File: src/rtl/serial_image_loader.sv
// Serial image loader: receives 8N1 frames on rx_in and writes each byte into the data RAM
// at consecutive addresses, then hands the RAM over to the processor once the image is complete.
module serial_image_loader #(
    parameter int CLKS_PER_BIT = 16,
    parameter int ADDR_W       = 16,
    parameter int IMG_BYTES    = 65536
) (
    input  logic              clk,
    input  logic              rst,
    input  logic              start_load,
    input  logic              rx_in,
    output logic              ram_we,
    output logic [ADDR_W-1:0] ram_addr,
    output logic [7:0]        ram_wdata,
    output logic              busy,
    output logic              load_done,
    output logic              frame_err,
    output logic              proc_select
);

    typedef enum logic [2:0] {
        IDLE,
        WAIT_START,
        START_BIT,
        DATA,
        STOP,
        WRITE,
        DONE
    } state_t;

    localparam int TW = (CLKS_PER_BIT > 1) ? $clog2(CLKS_PER_BIT) : 1;
    localparam logic [TW-1:0]   HALF_M1  = TW'(CLKS_PER_BIT / 2 - 1);
    localparam logic [TW-1:0]   FULL_M1  = TW'(CLKS_PER_BIT - 1);
    localparam logic [ADDR_W:0] LAST_CNT = (ADDR_W + 1)'(IMG_BYTES - 1);

    state_t          state;
    state_t          next_state;
    logic            rx_meta;
    logic            rx_s;
    logic            armed;
    logic [TW-1:0]   timer;
    logic [2:0]      bit_cnt;
    logic [7:0]      shift_reg;
    logic [ADDR_W:0] count;
    logic            half_hit;
    logic            full_hit;
    logic            load_go;
    logic            write_go;
    logic            frame_bad;

    assign half_hit = (timer == HALF_M1);
    assign full_hit = (timer == FULL_M1);

    always_ff @(posedge clk) begin
        if (rst) begin
            rx_meta <= 1'b1;
            rx_s    <= 1'b1;
        end else begin
            rx_meta <= rx_in;
            rx_s    <= rx_meta;
        end
    end

    always_ff @(posedge clk) begin
        if (rst) begin
            state <= IDLE;
        end else begin
            state <= next_state;
        end
    end

    always_comb begin
        next_state = state;
        load_go    = 1'b0;
        write_go   = 1'b0;
        frame_bad  = 1'b0;
        case (state)
            IDLE: begin
                if (start_load) begin
                    next_state = WAIT_START;
                    load_go    = 1'b1;
                end
            end
            WAIT_START: begin
                if (!rx_s && armed) begin
                    next_state = START_BIT;
                end
            end
            START_BIT: begin
                if (half_hit) begin
                    next_state = rx_s ? WAIT_START : DATA;
                end
            end
            DATA: begin
                if (full_hit && (bit_cnt == 3'd7)) begin
                    next_state = STOP;
                end
            end
            STOP: begin
                if (full_hit) begin
                    if (rx_s) begin
                        next_state = WRITE;
                        write_go   = 1'b1;
                    end else begin
                        next_state = WAIT_START;
                        frame_bad  = 1'b1;
                    end
                end
            end
            WRITE: begin
                next_state = (count == LAST_CNT) ? DONE : WAIT_START;
            end
            DONE: begin
                next_state = IDLE;
            end
            default: begin
                next_state = IDLE;
            end
        endcase
    end

    // A bad stop bit leaves the line low; armed blocks that low level from
    // being mistaken for a fresh start bit until the line has returned high.
    always_ff @(posedge clk) begin
        if (rst) begin
            ram_we      <= 1'b0;
            ram_addr    <= '0;
            ram_wdata   <= '0;
            busy        <= 1'b0;
            load_done   <= 1'b0;
            frame_err   <= 1'b0;
            proc_select <= 1'b1;
            armed       <= 1'b1;
            timer       <= '0;
            bit_cnt     <= '0;
            shift_reg   <= '0;
            count       <= '0;
        end else begin
            ram_we <= write_go;
            if (frame_bad) begin
                armed <= 1'b0;
            end else if (rx_s) begin
                armed <= 1'b1;
            end
            case (state)
                IDLE: begin
                    if (load_go) begin
                        count       <= '0;
                        frame_err   <= 1'b0;
                        load_done   <= 1'b0;
                        busy        <= 1'b1;
                        proc_select <= 1'b0;
                    end
                end
                WAIT_START: begin
                    timer <= '0;
                end
                START_BIT: begin
                    bit_cnt <= '0;
                    timer   <= half_hit ? '0 : timer + TW'(1);
                end
                DATA: begin
                    if (full_hit) begin
                        timer     <= '0;
                        shift_reg <= {rx_s, shift_reg[7:1]};
                        bit_cnt   <= bit_cnt + 3'd1;
                    end else begin
                        timer <= timer + TW'(1);
                    end
                end
                STOP: begin
                    if (full_hit) begin
                        timer <= '0;
                        if (rx_s) begin
                            ram_addr  <= count[ADDR_W-1:0];
                            ram_wdata <= shift_reg;
                        end else begin
                            frame_err <= 1'b1;
                        end
                    end else begin
                        timer <= timer + TW'(1);
                    end
                end
                WRITE: begin
                    count <= count + 1'b1;
                end
                DONE: begin
                    load_done   <= 1'b1;
                    busy        <= 1'b0;
                    proc_select <= 1'b1;
                end
                default: begin
                    timer <= '0;
                end
            endcase
        end
    end

endmodule

File: config.mk
export PLATFORM = asap7
export DESIGN_NAME = serial_image_loader
export DESIGN_NICKNAME = d
export VERILOG_FILES = /design/src/rtl/serial_image_loader.sv
export SDC_FILE = /design/constraint.sdc
export NUM_CORES = 1
export LEC_CHECK = 0
export BUFFER_PORTS_ARGS = -buffer_cell BUFx3_ASAP7_75t_R
export CAP_MARGIN = 5
export CORE_MARGIN = 3
export CORE_UTILIZATION = 40
export CORNER = TC
export DETAILED_ROUTE_END_ITERATION = 10
export SYNTH_ARGS = -nofsm -noshare
export SYNTH_HDL_FRONTEND = slang
export SYNTH_SLANG_ARGS = --single-unit
File: constraint.sdc
# times in ps, capacitances in fF
create_clock -name clk -period 480 [get_ports clk]
set_clock_uncertainty 20 [all_clocks]
set_input_delay 120 -clock clk [delete_from_list [all_inputs] [get_ports clk]]
set_output_delay 120 -clock clk [all_outputs]
set_load 5 [all_outputs]
### After elaboration in Yosys (flattened, before gate mapping)

Cells that the tools add are included.

| operators by class | value |
|---|---|
| eq/ne operators | 18 |
| multiplexer cells | 31 |
| bitwise gates (word level) | 2 |
| reductions and logical operators | 19 |
| add/sub/neg operators | 3 |

Operators by type and width:

| kind | count |
|---|---|
| 17-bit one-hot mux with 2 select lines | 1 |
| 3-bit 2-to-1 mux | 8 |
| 3-bit one-hot mux with 6 select lines | 1 |
| 17-bit by 1-bit adder with 17-bit output (second input constant) | 1 |
| 17-bit by 16-bit equality test with 1-bit output (second input constant) | 1 |
| 17-bit 2-to-1 mux | 1 |
| 2-bit inequality test (second input constant) | 8 |
| 3-bit equality test (second input constant) | 4 |
| 1-bit 2-to-1 mux | 12 |
| 4-bit one-hot mux with 3 select lines | 1 |
| 2-bit nonzero test | 5 |
| 4-bit 2-to-1 mux | 2 |
| 2-bit AND reduction | 4 |
| 3-bit by 2-bit equality test with 1-bit output (second input constant) | 2 |
| 1-bit one-hot mux with 2 select lines | 3 |
| 3-bit one-hot mux with 2 select lines | 1 |
| 3-bit OR reduction | 2 |
| 5-bit AND reduction | 1 |
| 4-bit by 1-bit adder with 4-bit output (second input constant) | 1 |
| 4-bit by 3-bit equality test with 1-bit output (second input constant) | 1 |
| 4-bit equality test (second input constant) | 1 |
| 4-bit AND reduction | 1 |
| 3-bit by 1-bit adder with 3-bit output (second input constant) | 1 |
| 3-bit by 1-bit equality test with 1-bit output (second input constant) | 1 |
| 7 further kinds | 9 |

| word-level totals | value |
|---|---|
| register bits after elaboration | 67 |
| input port bits | 4 |

### Longest topological paths before layout

Gate-level depths: netlist of the first run.

| depth | value |
|---|---|
| depth after elaboration | 4 |
| mapped depth | 8 |
| depth with buffers taken out | 5 |

### Worst setup path after synthesis of the first run

No wires, ideal clock.

| path | value |
|---|---|
| kind | register to register |
| from | register count[1] |
| to | register count[14] |
| library setup time | 20.1 ps |
| slack | 167.9 ps |
| stages on the path, launching flop included | 7 |
| path buffers | 1 |
| clock period less this slack | 312.1 ps |
| arrival | 272.0 ps |
| required time | 439.9 ps |
| path through | DFFHQNx1 -> OR5x1 -> OR5x1 -> BUFx3 -> NOR2x1 -> AO32x1 -> OA211x2 |

| on the way | value |
|---|---|
| word-level cells in the longest chain between the ends | 2 |

RTL lines:

| what | RTL line | text |
|---|---|---|
| start: declaration | 44 | `logic [ADDR_W:0] count;` |
| start signal: assignment | 185 | `count <= count + 1'b1;` |
| 17-bit by 1-bit adder with 17-bit output | 185 |  |
| 17-bit one-hot mux with 2 select lines | 145 | `case (state)` |

No other way between the ends.
A chain may end at the register's enable or synchronous reset.

### Worst setup path after layout of the first run

| path | value |
|---|---|
| from | register state[0] |
| to | register bit_cnt[1] |

| on the way | value |
|---|---|
| word-level cells in the longest chain between the ends | 3 |
| elaborated cells on any way between the ends | 6 |
| those cells by class | eq/ne: 3; mux: 1; reduce/logical: 2 |

RTL lines:

| what | RTL line | text |
|---|---|---|
| start: declaration | 36 | `state_t state;` |
| start signal: assignment | 68 | `state <= next_state;` |
| 3-bit by 2-bit equality test with 1-bit output | 145 |  |
| 2-bit inequality test (no line) or 2-bit nonzero test (tied branches) | n/a |  |
| 2-bit AND reduction (no line) | n/a |  |
| end signal: assignment | 166 | `bit_cnt <= bit_cnt + 3'd1;` |
| end: declaration | 42 | `logic [2:0] bit_cnt;` |

Several ways; a longest one is shown, not always the timed one.

==> results of run 1 <==
## stage by stage
step	power [W]	util, %	hold WS (ps)
final	0.0004557	46.14	26.13
after global routing	0.0004728	46.14	27.00
after CTS	0.0004581	46.14	26.30
after detailed placement	0.0003464	44.67	26.38
after global placement	0.0003463	44.67	25.97
after floorplan	0.0003340	-	25.68
## worst min-delay path by stage
| stage | startpoint | endpoint | slack (ps) | cells after the start |
|---|---|---|---|---|
| 2_1_floorplan | rx_meta | rx_s | 26 | 1 |
| 3_3_place_gp | rx_meta | rx_s | 26 | 1 |
| 3_5_place_dp | rx_meta | rx_s | 26 | 1 |
| 4_1_cts | rx_meta | rx_s | 26 | 1 |
| 5_1_grt | rx_meta | rx_s | 27 | 1 |
| 6_report | rx_meta | rx_s | 26 | 1 |
## power by group
group / leakage (nW) / internal, W / switching (W) / total (W)
Combinational: 33.9 / 0.0000667 / 0.0000850 / 0.000152
Clock: 2.02 / 0.0000561 / 0.0000593 / 0.000115
Sequential: 14.7 / 0.000178 / 0.0000102 / 0.000189
## synth_stat cells, drive strengths merged
master / instances / share of area, %
OR3: 27 / 4.9
INV: 55 / 5.0
OR4: 9 / 2.0
OAI21: 7 / 1.7
OR2: 6 / 1.1
AND5: 1 / 0.24
AOI21: 20 / 4.9
NOR2: 14 / 2.6
AOI221: 2 / 0.85
OR5: 3 / 0.73
NOR3: 3 / 1.0
AOI211: 1 / 0.37
OA211: 41 / 10
OA21: 9 / 1.9
BUF: 27 / 4.5
XNOR2: 2 / 0.67
AO21: 15 / 2.7
AND2: 6 / 1.1
AO32: 1 / 0.24
OA31: 1 / 0.46
DFFHQN: 67 / 41
NAND3: 1 / 0.34
AND4: 4 / 0.85
NAND2: 49 / 9.0
AO221: 2 / 0.61
AND3: 8 / 1.5
## layout by cell type, fill, tap and decap left out, types with 2 or more instances in the layout
master / instances
OR5x1: 3
NAND2x1: 49
XNOR2x2: 2
NOR2x1: 14
AND4x1: 4
AND3x1: 8
BUFx4: 9
OR2x2: 6
BUFx4f: 3
OR3x1: 27
OR4x1: 8
AO221x1: 2
OA21x2: 9
AO21x1: 15
BUFx3: 38
INVx3: 3
DFFHQNx1: 67
NOR3x1: 3
INVx1: 55
OA211x2: 41
AND2x2: 6
AOI21x1: 20
OAI21x1: 7
AOI221x1: 2
## routing by layer
| layer | part of all wire (%) | wire length (um) | global-route usage [%] | up-vias |
|---|---|---|---|---|
| M1 | - | - | - | 1337 |
| M3 | 45 | 394 | 6.756 | 113 |
| M4 | 6.6 | 58 | 1.228 | 27 |
| M5 | 3.1 | 27 | 1.621 | 0 |
| M6 | 0 | 0 | 0 | 0 |
| M2 | 45 | 400 | 8.937 | 1766 |
| M7 | 0 | 0 | 0 | - |
## kinds of logic after synthesis
kind of cell,count (synthesis)
buffers and inverters,82
and+or+nand+nor,131
DFF,67
AOI/OAI and AO/OA,99
xor gates and xnor gates,2
## final cells by class
class | count | share of cell area, %
Clock inverter | 3 | 0.4127
Inverter | 55 | 4.539
Tap cell | 78 | 4.292
Clock buffer | 13 | 2.779
Multi-Input combinational cell | 232 | 44.84
Sequential cell | 67 | 36.86
Timing Repair Buffer | 38 | 6.272
## worst max-delay path: cells and delay by family (launching register included)
family	cells	cell delay (ps)
and+or+nand+nor	2	149
DFF	1	79
buffers and inverters	1	62
AOI/OAI and AO/OA	2	32
==> results_dict.tcl, run 1 <==
set metrics [dict create \
    p_leak_nw 50.61 \
    critPathKind "reg -> reg" \
    start_util_pct 41.66 \
    synth_area_um2 47.85 \
    diodes 0 \
    r2r-end "bit_cnt[1]" \
    synthAdderAreaFrac_pct 0 \
    cts_hold_buf 0 \
    rsz0062_at_grt "no" \
    cp-start-kind "flop" \
    syn_nets 385 \
    preCtsSetupSlack_ps 111.0 \
    final_cells 486 \
    placed_area_um2 51.31 \
    root_buffer "BUFx4" \
    setup.worst_path.end "bit_cnt[1]" \
    hpwlAfterDp_um 636.7 \
    synth-seq-cells 67 \
    synth_compound_area_share_pct 23.77 \
    r2r-start "state[0]" \
    first_iter_violations 106 \
    setup-violations-final 0 \
    period_share_pct 73.24 \
    grt_pass1_vias 2860 \
    avgSynthCellArea_um2 0.1256 \
    largest_reg_flops 17 \
    wl_per_cell_um 1.813 \
    slew_headroom_pct 56.34 \
    crit_path_top_delay_cell "AND5x1" \
    grt_max_degree 42 \
    htree_levels 3 \
    drt_wl_total_um 881 \
    vias_per_cell 6.673 \
    core_area_um2 114.9 \
    design_area_um2 53.00 \
    worstSetupStartpoint "state[0]" \
    nets 407 \
    synth_cells 381 \
    finalCriticalPeriod_ps 351.6 \
    cp_max_fo 16 \
    setup_ws_ps 128.4 \
    ir_drop_uv 2870 \
    final_antenna_net_count 0 \
    clkSinkCount 67 \
    area_delta_synth_final_pct 10.75 \
    crit_chain "INVx1 -> AND5x1 -> OR2x2 -> AO21x1 -> AOI21x1" \
    final_hold_viol_count 0 \
    clock_path_buffers 2 \
    maxCapViolations 0 \
    path_clk_slew_ps 21 \
    row_count 39 \
    grt_usage_pct 3.788 \
    yosys.area_share.simple_pct 25.23 \
    worstPathRequired_ps 515 \
    worstMarginPinSlew_ps 139.7 \
    clk_latency_ps 62 \
    fillers 613 \
    firstDrtPassIters 3 \
    cts_setup_buffers 0 \
    synth_comb_area_leader "simple AND/OR/NAND/NOR gates" \
    register_area_um2 19.54 \
    synth_xor_area_share_pct 0.6703 \
    r2r_setup_slack_ps 128 \
    grt_first_pass_wirelength_mm 1.404 \
    ios 33 \
    status "finished, final reports clean" \
    slew_violations 0 \
    regMostFlops "count" \
    die_y_um 16.94 \
    clock.fmax_mhz 2845 \
    cts-buffers-inserted 9 \
    overflow 0 \
    die_w_um 16.94 \
    netlist-cell-type-count 30 \
    end_kind "flop" \
    tritoncts "built" \
    cp.arrival_ps 387 \
    yosys_warnings 1 \
    vias 3243 \
    multiInputGateArea_um2 23.77 \
    die_area_um2 286.9 \
    place.port_buffers 32 \
    power_density_nw_per_um2 8598 \
    cts.repair.resized 0 \
    slowest_delay_ps 105 \
    dp.cells 470 \
    drc_errors 0 \
    synth-seq-area-share_pct 40.83 \
    hp-class "reg -> reg" \
    top_regs "count x17, ram_addr x16" \
    layout-drive-gt1-share_pct 29.41 \
    ff2ff_path_depth 5 \
    setup_tns_ps 0 \
    gp_congestion 0.5246 \
]
(Power assumes the default switching activity.)
==> run 2, diff against run 1 <==
==> constraint.sdc (replaced) <==
# times in ps, capacitances in fF
create_clock -name clk -period 290 [get_ports clk]
set_clock_uncertainty 20 [all_clocks]
set_input_delay 72.5 -clock clk [delete_from_list [all_inputs] [get_ports clk]]
set_output_delay 72.5 -clock clk [all_outputs]
set_load 5 [all_outputs]
==> results_dict.tcl, run 2 (synthesized netlist as in run 1, its figures left out) <==
set metrics [dict create \
    status "finished, violations left" \
    violations "setup timing" \
    die_y_um 16.94 \
    worstMarginPinSlew_ps 81.95 \
    final_antenna_net_count 0 \
    hp-class "in -> reg" \
    hold_slack_ps 8.473 \
    path_clk_slew_ps 22 \
    root_buffer "BUFx4" \
    overflow 0 \
    clkSinkCount 67 \
    grt_usage_pct 3.980 \
    wl_per_cell_um 1.759 \
    maxCapViolations 0 \
    slew_headroom_pct 74.39 \
    area_delta_synth_final_pct 19.53 \
    drc_errors 0 \
    ir_drop_uv 5670 \
    dr_wl_m4_um 71 \
    row_count 39 \
    dp.cells 502 \
    r2r-start "count[4]" \
    grt_max_degree 42 \
    hpwlAfterDp_um 687.4 \
    diodes 0 \
    final_hold_viol_count 0 \
    worstSetupStartpoint "count[4]" \
    power_density_nw_per_um2 14790 \
    htree_levels 3 \
    m2Wirelength_um 395 \
    core_area_um2 114.9 \
    crit_path_top_delay_cell "OR5x1" \
    tritoncts "built" \
    p_leak_nw 59.50 \
    finalCriticalPeriod_ps 291.6 \
    regMostFlops "count" \
    worstPathRequired_ps 326 \
    grt_first_pass_wirelength_mm 1.492 \
    vias 3317 \
    critPathKind "reg -> reg" \
    ios 33 \
    first_iter_violations 94 \
    wl_m3_um 432 \
    rsz0062_at_grt "yes" \
    r2r_setup_slack_ps -2 \
    cp-start-kind "flop" \
    vias_per_cell 6.354 \
    clock_path_buffers 2 \
    final_cell_mix "67 x DFFHQNx1, 67 x BUFx3, 54 x INVx1" \
    crit_path_frequent_cell "OR5x1" \
    grt_pass1_vias 3091 \
    end_kind "flop" \
    gp_congestion 0.5423 \
    setup-violations-final 4 \
    placed_area_um2 54.57 \
    total_power_w 0.0008460 \
    nets 443 \
    cts_hold_buf 0 \
    crit_chain "OR5x1 -> OR5x1 -> BUFx6f -> NOR3x1 -> OR3x1 -> AOI21x1" \
    die_w_um 16.94 \
    r2r-end "count[10]" \
    ff2ff_path_depth 6 \
    multiInputGateArea_um2 23.82 \
    final_core_util_pct 49.80 \
    setup_ws_ps -1.574 \
    design_area_um2 57.20 \
    period_share_pct 100.5 \
    clk_latency_ps 63 \
    fillers 614 \
    die_area_um2 286.9 \
    top_regs "count x17, ram_addr x16" \
    place.port_buffers 32 \
    cts-buffers-inserted 9 \
    slowest_delay_ps 66 \
    cp.arrival_ps 327 \
    register_area_um2 19.54 \
    clock.fmax_mhz 3430 \
    largest_reg_flops 17 \
    setup.worst_path.end "count[10]" \
    cp_max_fo 6 \
    firstDrtPassIters 4 \
    layout-drive-gt1-share_pct 35.59 \
    final_cells 522 \
    start_util_pct 41.66 \
    drt_wl_total_um 918 \
    slew_violations 0 \
]
## run 2: cell types whose count changed in the layout (fill, tap and decap cells not counted), sizes merged
cell  delta
BUF     +38
INV      -2
## run 2: power by group
group	leakage, nW	total [W]	internal (W)	switching (W)
Combinational	41.8	0.000297	0.000142	0.000155
Sequential	14.7	0.000306	0.000295	0.0000109
Clock	2.99	0.000243	0.000144	0.0000988
## run 2: metrics by stage
stage / setup TNS [ps] / setup slack (ps)
CTS: 0 / 0.04938
global route: -50.24 / -8.093
floorplan: -29.40 / -17.19
global placement: -4.984 / -4.984
finish: -4.017 / -1.574
detailed placement: -7.629 / -7.629
## run 2: how the worst min path moves through the flow
stage,from,end,slack (ps),cells after the start
final,rst,bit_cnt[2],8,2
after global routing,rx_in,rx_meta,4,2
after CTS,rst,bit_cnt[1],6,2
after detailed placement,rx_meta,rx_s,27,1
after global placement,rx_meta,rx_s,26,1
after floorplan,rx_meta,rx_s,26,1
## run 2: area by class of cell
cell class	count	share of cell area (%)
flip-flops and latches	67	34.16
clock buffers	15	3.773
multi-input cells	232	41.65
clock inverters	1	0.1275
well taps	78	3.977
inverters	55	4.231
repair buffers	74	12.08
## run 2: critical path: cells and delay by family (launching register included)
family,cells,cell delay [ps]
AOI/OAI and AO/OA,1,10
and+or+nand+nor,4,168
buffers and inverters,1,30
DFF,1,55
## run 2: layer usage
metal / part of all wire, % / global-route usage [%]
M2: 43 / 8.990
M7: 0 / 0
M6: 0 / 0
M3: 47 / 7.617
M5: 2.2 / 0.9974
M4: 7.7 / 1.760
## run 2: what timing repair did
item | CTS | global route
endpoints found under the hold margin | 0 | 0
resized for setup | 1 | 1
endpoints found under the setup margin | 6 | 18
setup buffers | 3 | 1
pin swaps | 5 | 11
==> run 3, diff against run 2 <==
==> constraint.sdc (replaced) <==
# times in ps, capacitances in fF
create_clock -name clk -period 290 [get_ports clk]
set_clock_uncertainty 20 [all_clocks]
set_input_delay 58 -clock clk [delete_from_list [all_inputs] [get_ports clk]]
set_output_delay 58 -clock clk [all_outputs]
set_load 5 [all_outputs]
==> results_dict.tcl, run 3 (synthesized netlist as in run 1, its figures left out) <==
set metrics [dict create \
    min_path_cells 3 \
    top_regs "count x17, ram_addr x16" \
    hpwlAfterDp_um 684.8 \
    vias 3436 \
    row_count 39 \
    p_leak_nw 60.20 \
    nets 451 \
    largest_reg_flops 17 \
    path_clk_slew_ps 21 \
    grt_usage_pct 3.980 \
    r2r-end "state[2]" \
    worstSetupStartpoint "count[4]" \
    rsz0062_at_grt "yes" \
    ff2ff_path_depth 6 \
    clk_latency_ps 63 \
    final_cells 530 \
    final_hold_viol_count 0 \
    setup-violations-final 0 \
    power_density_nw_per_um2 14570 \
    maxCapViolations 0 \
    min_from "rst" \
    start_util_pct 41.66 \
    cts-buffers-inserted 9 \
    critPathKind "reg -> reg" \
    regMostFlops "count" \
    slew_headroom_pct 75.33 \
    die_y_um 16.94 \
    clock_path_buffers 2 \
    drt_wl_total_um 935 \
    end_kind "flop" \
    wl_m3_um 440 \
    total_power_w 0.0008418 \
    final_antenna_net_count 0 \
    ir_drop_uv 5664 \
    status "finished, final reports clean" \
    diodes 0 \
    area_delta_synth_final_pct 20.75 \
    drc_errors 0 \
    hp-class "in -> reg" \
    ios 33 \
    period_share_pct 99.91 \
    cp.arrival_ps 318 \
    r2r-start "count[4]" \
    crit_path_top_delay_cell "OR5x1" \
    die_area_um2 286.9 \
    grt_first_pass_wirelength_mm 1.479 \
    vias_per_cell 6.483 \
    mostFrequentLayoutCell "BUFx3" \
    grt_max_degree 42 \
    first_iter_violations 90 \
    cp_max_fo 5 \
    die_w_um 16.94 \
    clkSinkCount 67 \
    worstMarginPinSlew_ps 78.95 \
    worstPathRequired_ps 318 \
    finalCriticalPeriod_ps 289.7 \
    cp-start-kind "flop" \
    critPathBufInv 1 \
    m2Wirelength_um 396 \
    crit_chain "OR5x1 -> OR3x1 -> BUFx3 -> OR4x1 -> AND4x1 -> AOI221x1" \
    holdPathEnd "bit_cnt[1]" \
    final_cell_mix "73 x BUFx3, 67 x DFFHQNx1, 54 x INVx1" \
    gp_congestion 0.5412 \
    layout-drive-gt1-share_pct 36.95 \
    place.port_buffers 32 \
    r2r_setup_slack_ps 0.3 \
    htree_levels 3 \
    overflow 0 \
    firstDrtPassIters 4 \
    slowest_delay_ps 62 \
    wl_per_cell_um 1.764 \
    root_buffer "BUFx4" \
    clock.fmax_mhz 3452 \
    cp_top_family "simple AND/OR/NAND/NOR gates" \
    dp.cells 502 \
    tritoncts "built" \
    slew_violations 0 \
    dr_wl_m4_um 74 \
    core_area_um2 114.9 \
    grt_pass1_vias 3135 \
    fillers 611 \
]
run 3: changes by cell type in the layout (fill, tap and decap cells not counted):
cell / change
BUFx4f: +1
BUFx10: -2
NOR3x2: +1
INVx3: +1
BUFx2: +2
NOR3x1: -1
BUFx3: +6
run 3: cell type report:
| class | instances | area (um2) | area share (%) |
|---|---|---|---|
| clock inverters | 2 | 0.1458 | 0.2523 |
| multi-input cells | 232 | 23.95 | 41.46 |
| flip-flops and latches | 67 | 19.54 | 33.81 |
| inverters | 55 | 2.420 | 4.189 |
| repair buffers | 82 | 7.582 | 13.12 |
| clock buffers | 14 | 1.866 | 3.230 |
| well taps | 78 | 2.274 | 3.936 |
run 3: worst max path at each step:
stage          cells past startpoint       end
2_1_floorplan                      6  state[0]
3_3_place_gp                       5  state[0]
3_5_place_dp                       5  state[0]
4_1_cts                            5  state[0]
5_1_grt                            6  state[2]
6_report                           6  state[2]
run 3: per-layer routing:
metal | GRT usage (%) | vias up | part of all wire [%]
M1 | - | 1424 | -
M2 | 8.913 | 1829 | 42
M3 | 7.617 | 154 | 47
M4 | 1.473 | 29 | 7.9
M5 | 1.371 | 0 | 2.5
M6 | 0 | 0 | 0
M7 | 0 | - | 0
run 3: timing repair:
item | in CTS | in global routing
setup endpoints to repair | 4 | 24
setup buffers | 2 | 7
hold endpoints to repair | 5 | 0
pin swaps | 3 | 14
cloned | 0 | 1
hold buffers | 2 | 0
gates resized for setup | 1 | 4
run 3: worst reg2reg max path, stage delays in order (launching register included):
cell and delay, ps:
DFFHQNx1 55, OR5x1 62, OR3x1 40, BUFx3 23, OR4x1 38, AND4x1 22
AOI221x1 16
run 3: report_power, final:
group	internal, W	total [W]	switching [W]
registers	0.000295	0.000306	0.0000109
clock network	0.000123	0.000222	0.0000993
logic	0.000155	0.000314	0.000158
run 3: stage by stage:
| stage | setup slack (ps) | hold WS, ps | utilization (%) | setup TNS, ps | cell area [um2] |
|---|---|---|---|---|---|
| floorplan | -17.19 | 25.68 | - | -29.40 | 48.00 |
| global placement | -5.063 | 25.91 | 47.46 | -5.063 | 54.51 |
| detailed placement | -7.651 | 26.84 | 47.46 | -7.651 | 54.51 |
| CTS | -0.9657 | 7.102 | 49.50 | -0.9657 | 56.86 |
| global route | -6.076 | 7.133 | 50.30 | -14.31 | 57.78 |
| finish | 0.2705 | 9.642 | 50.30 | 0 | 57.78 |
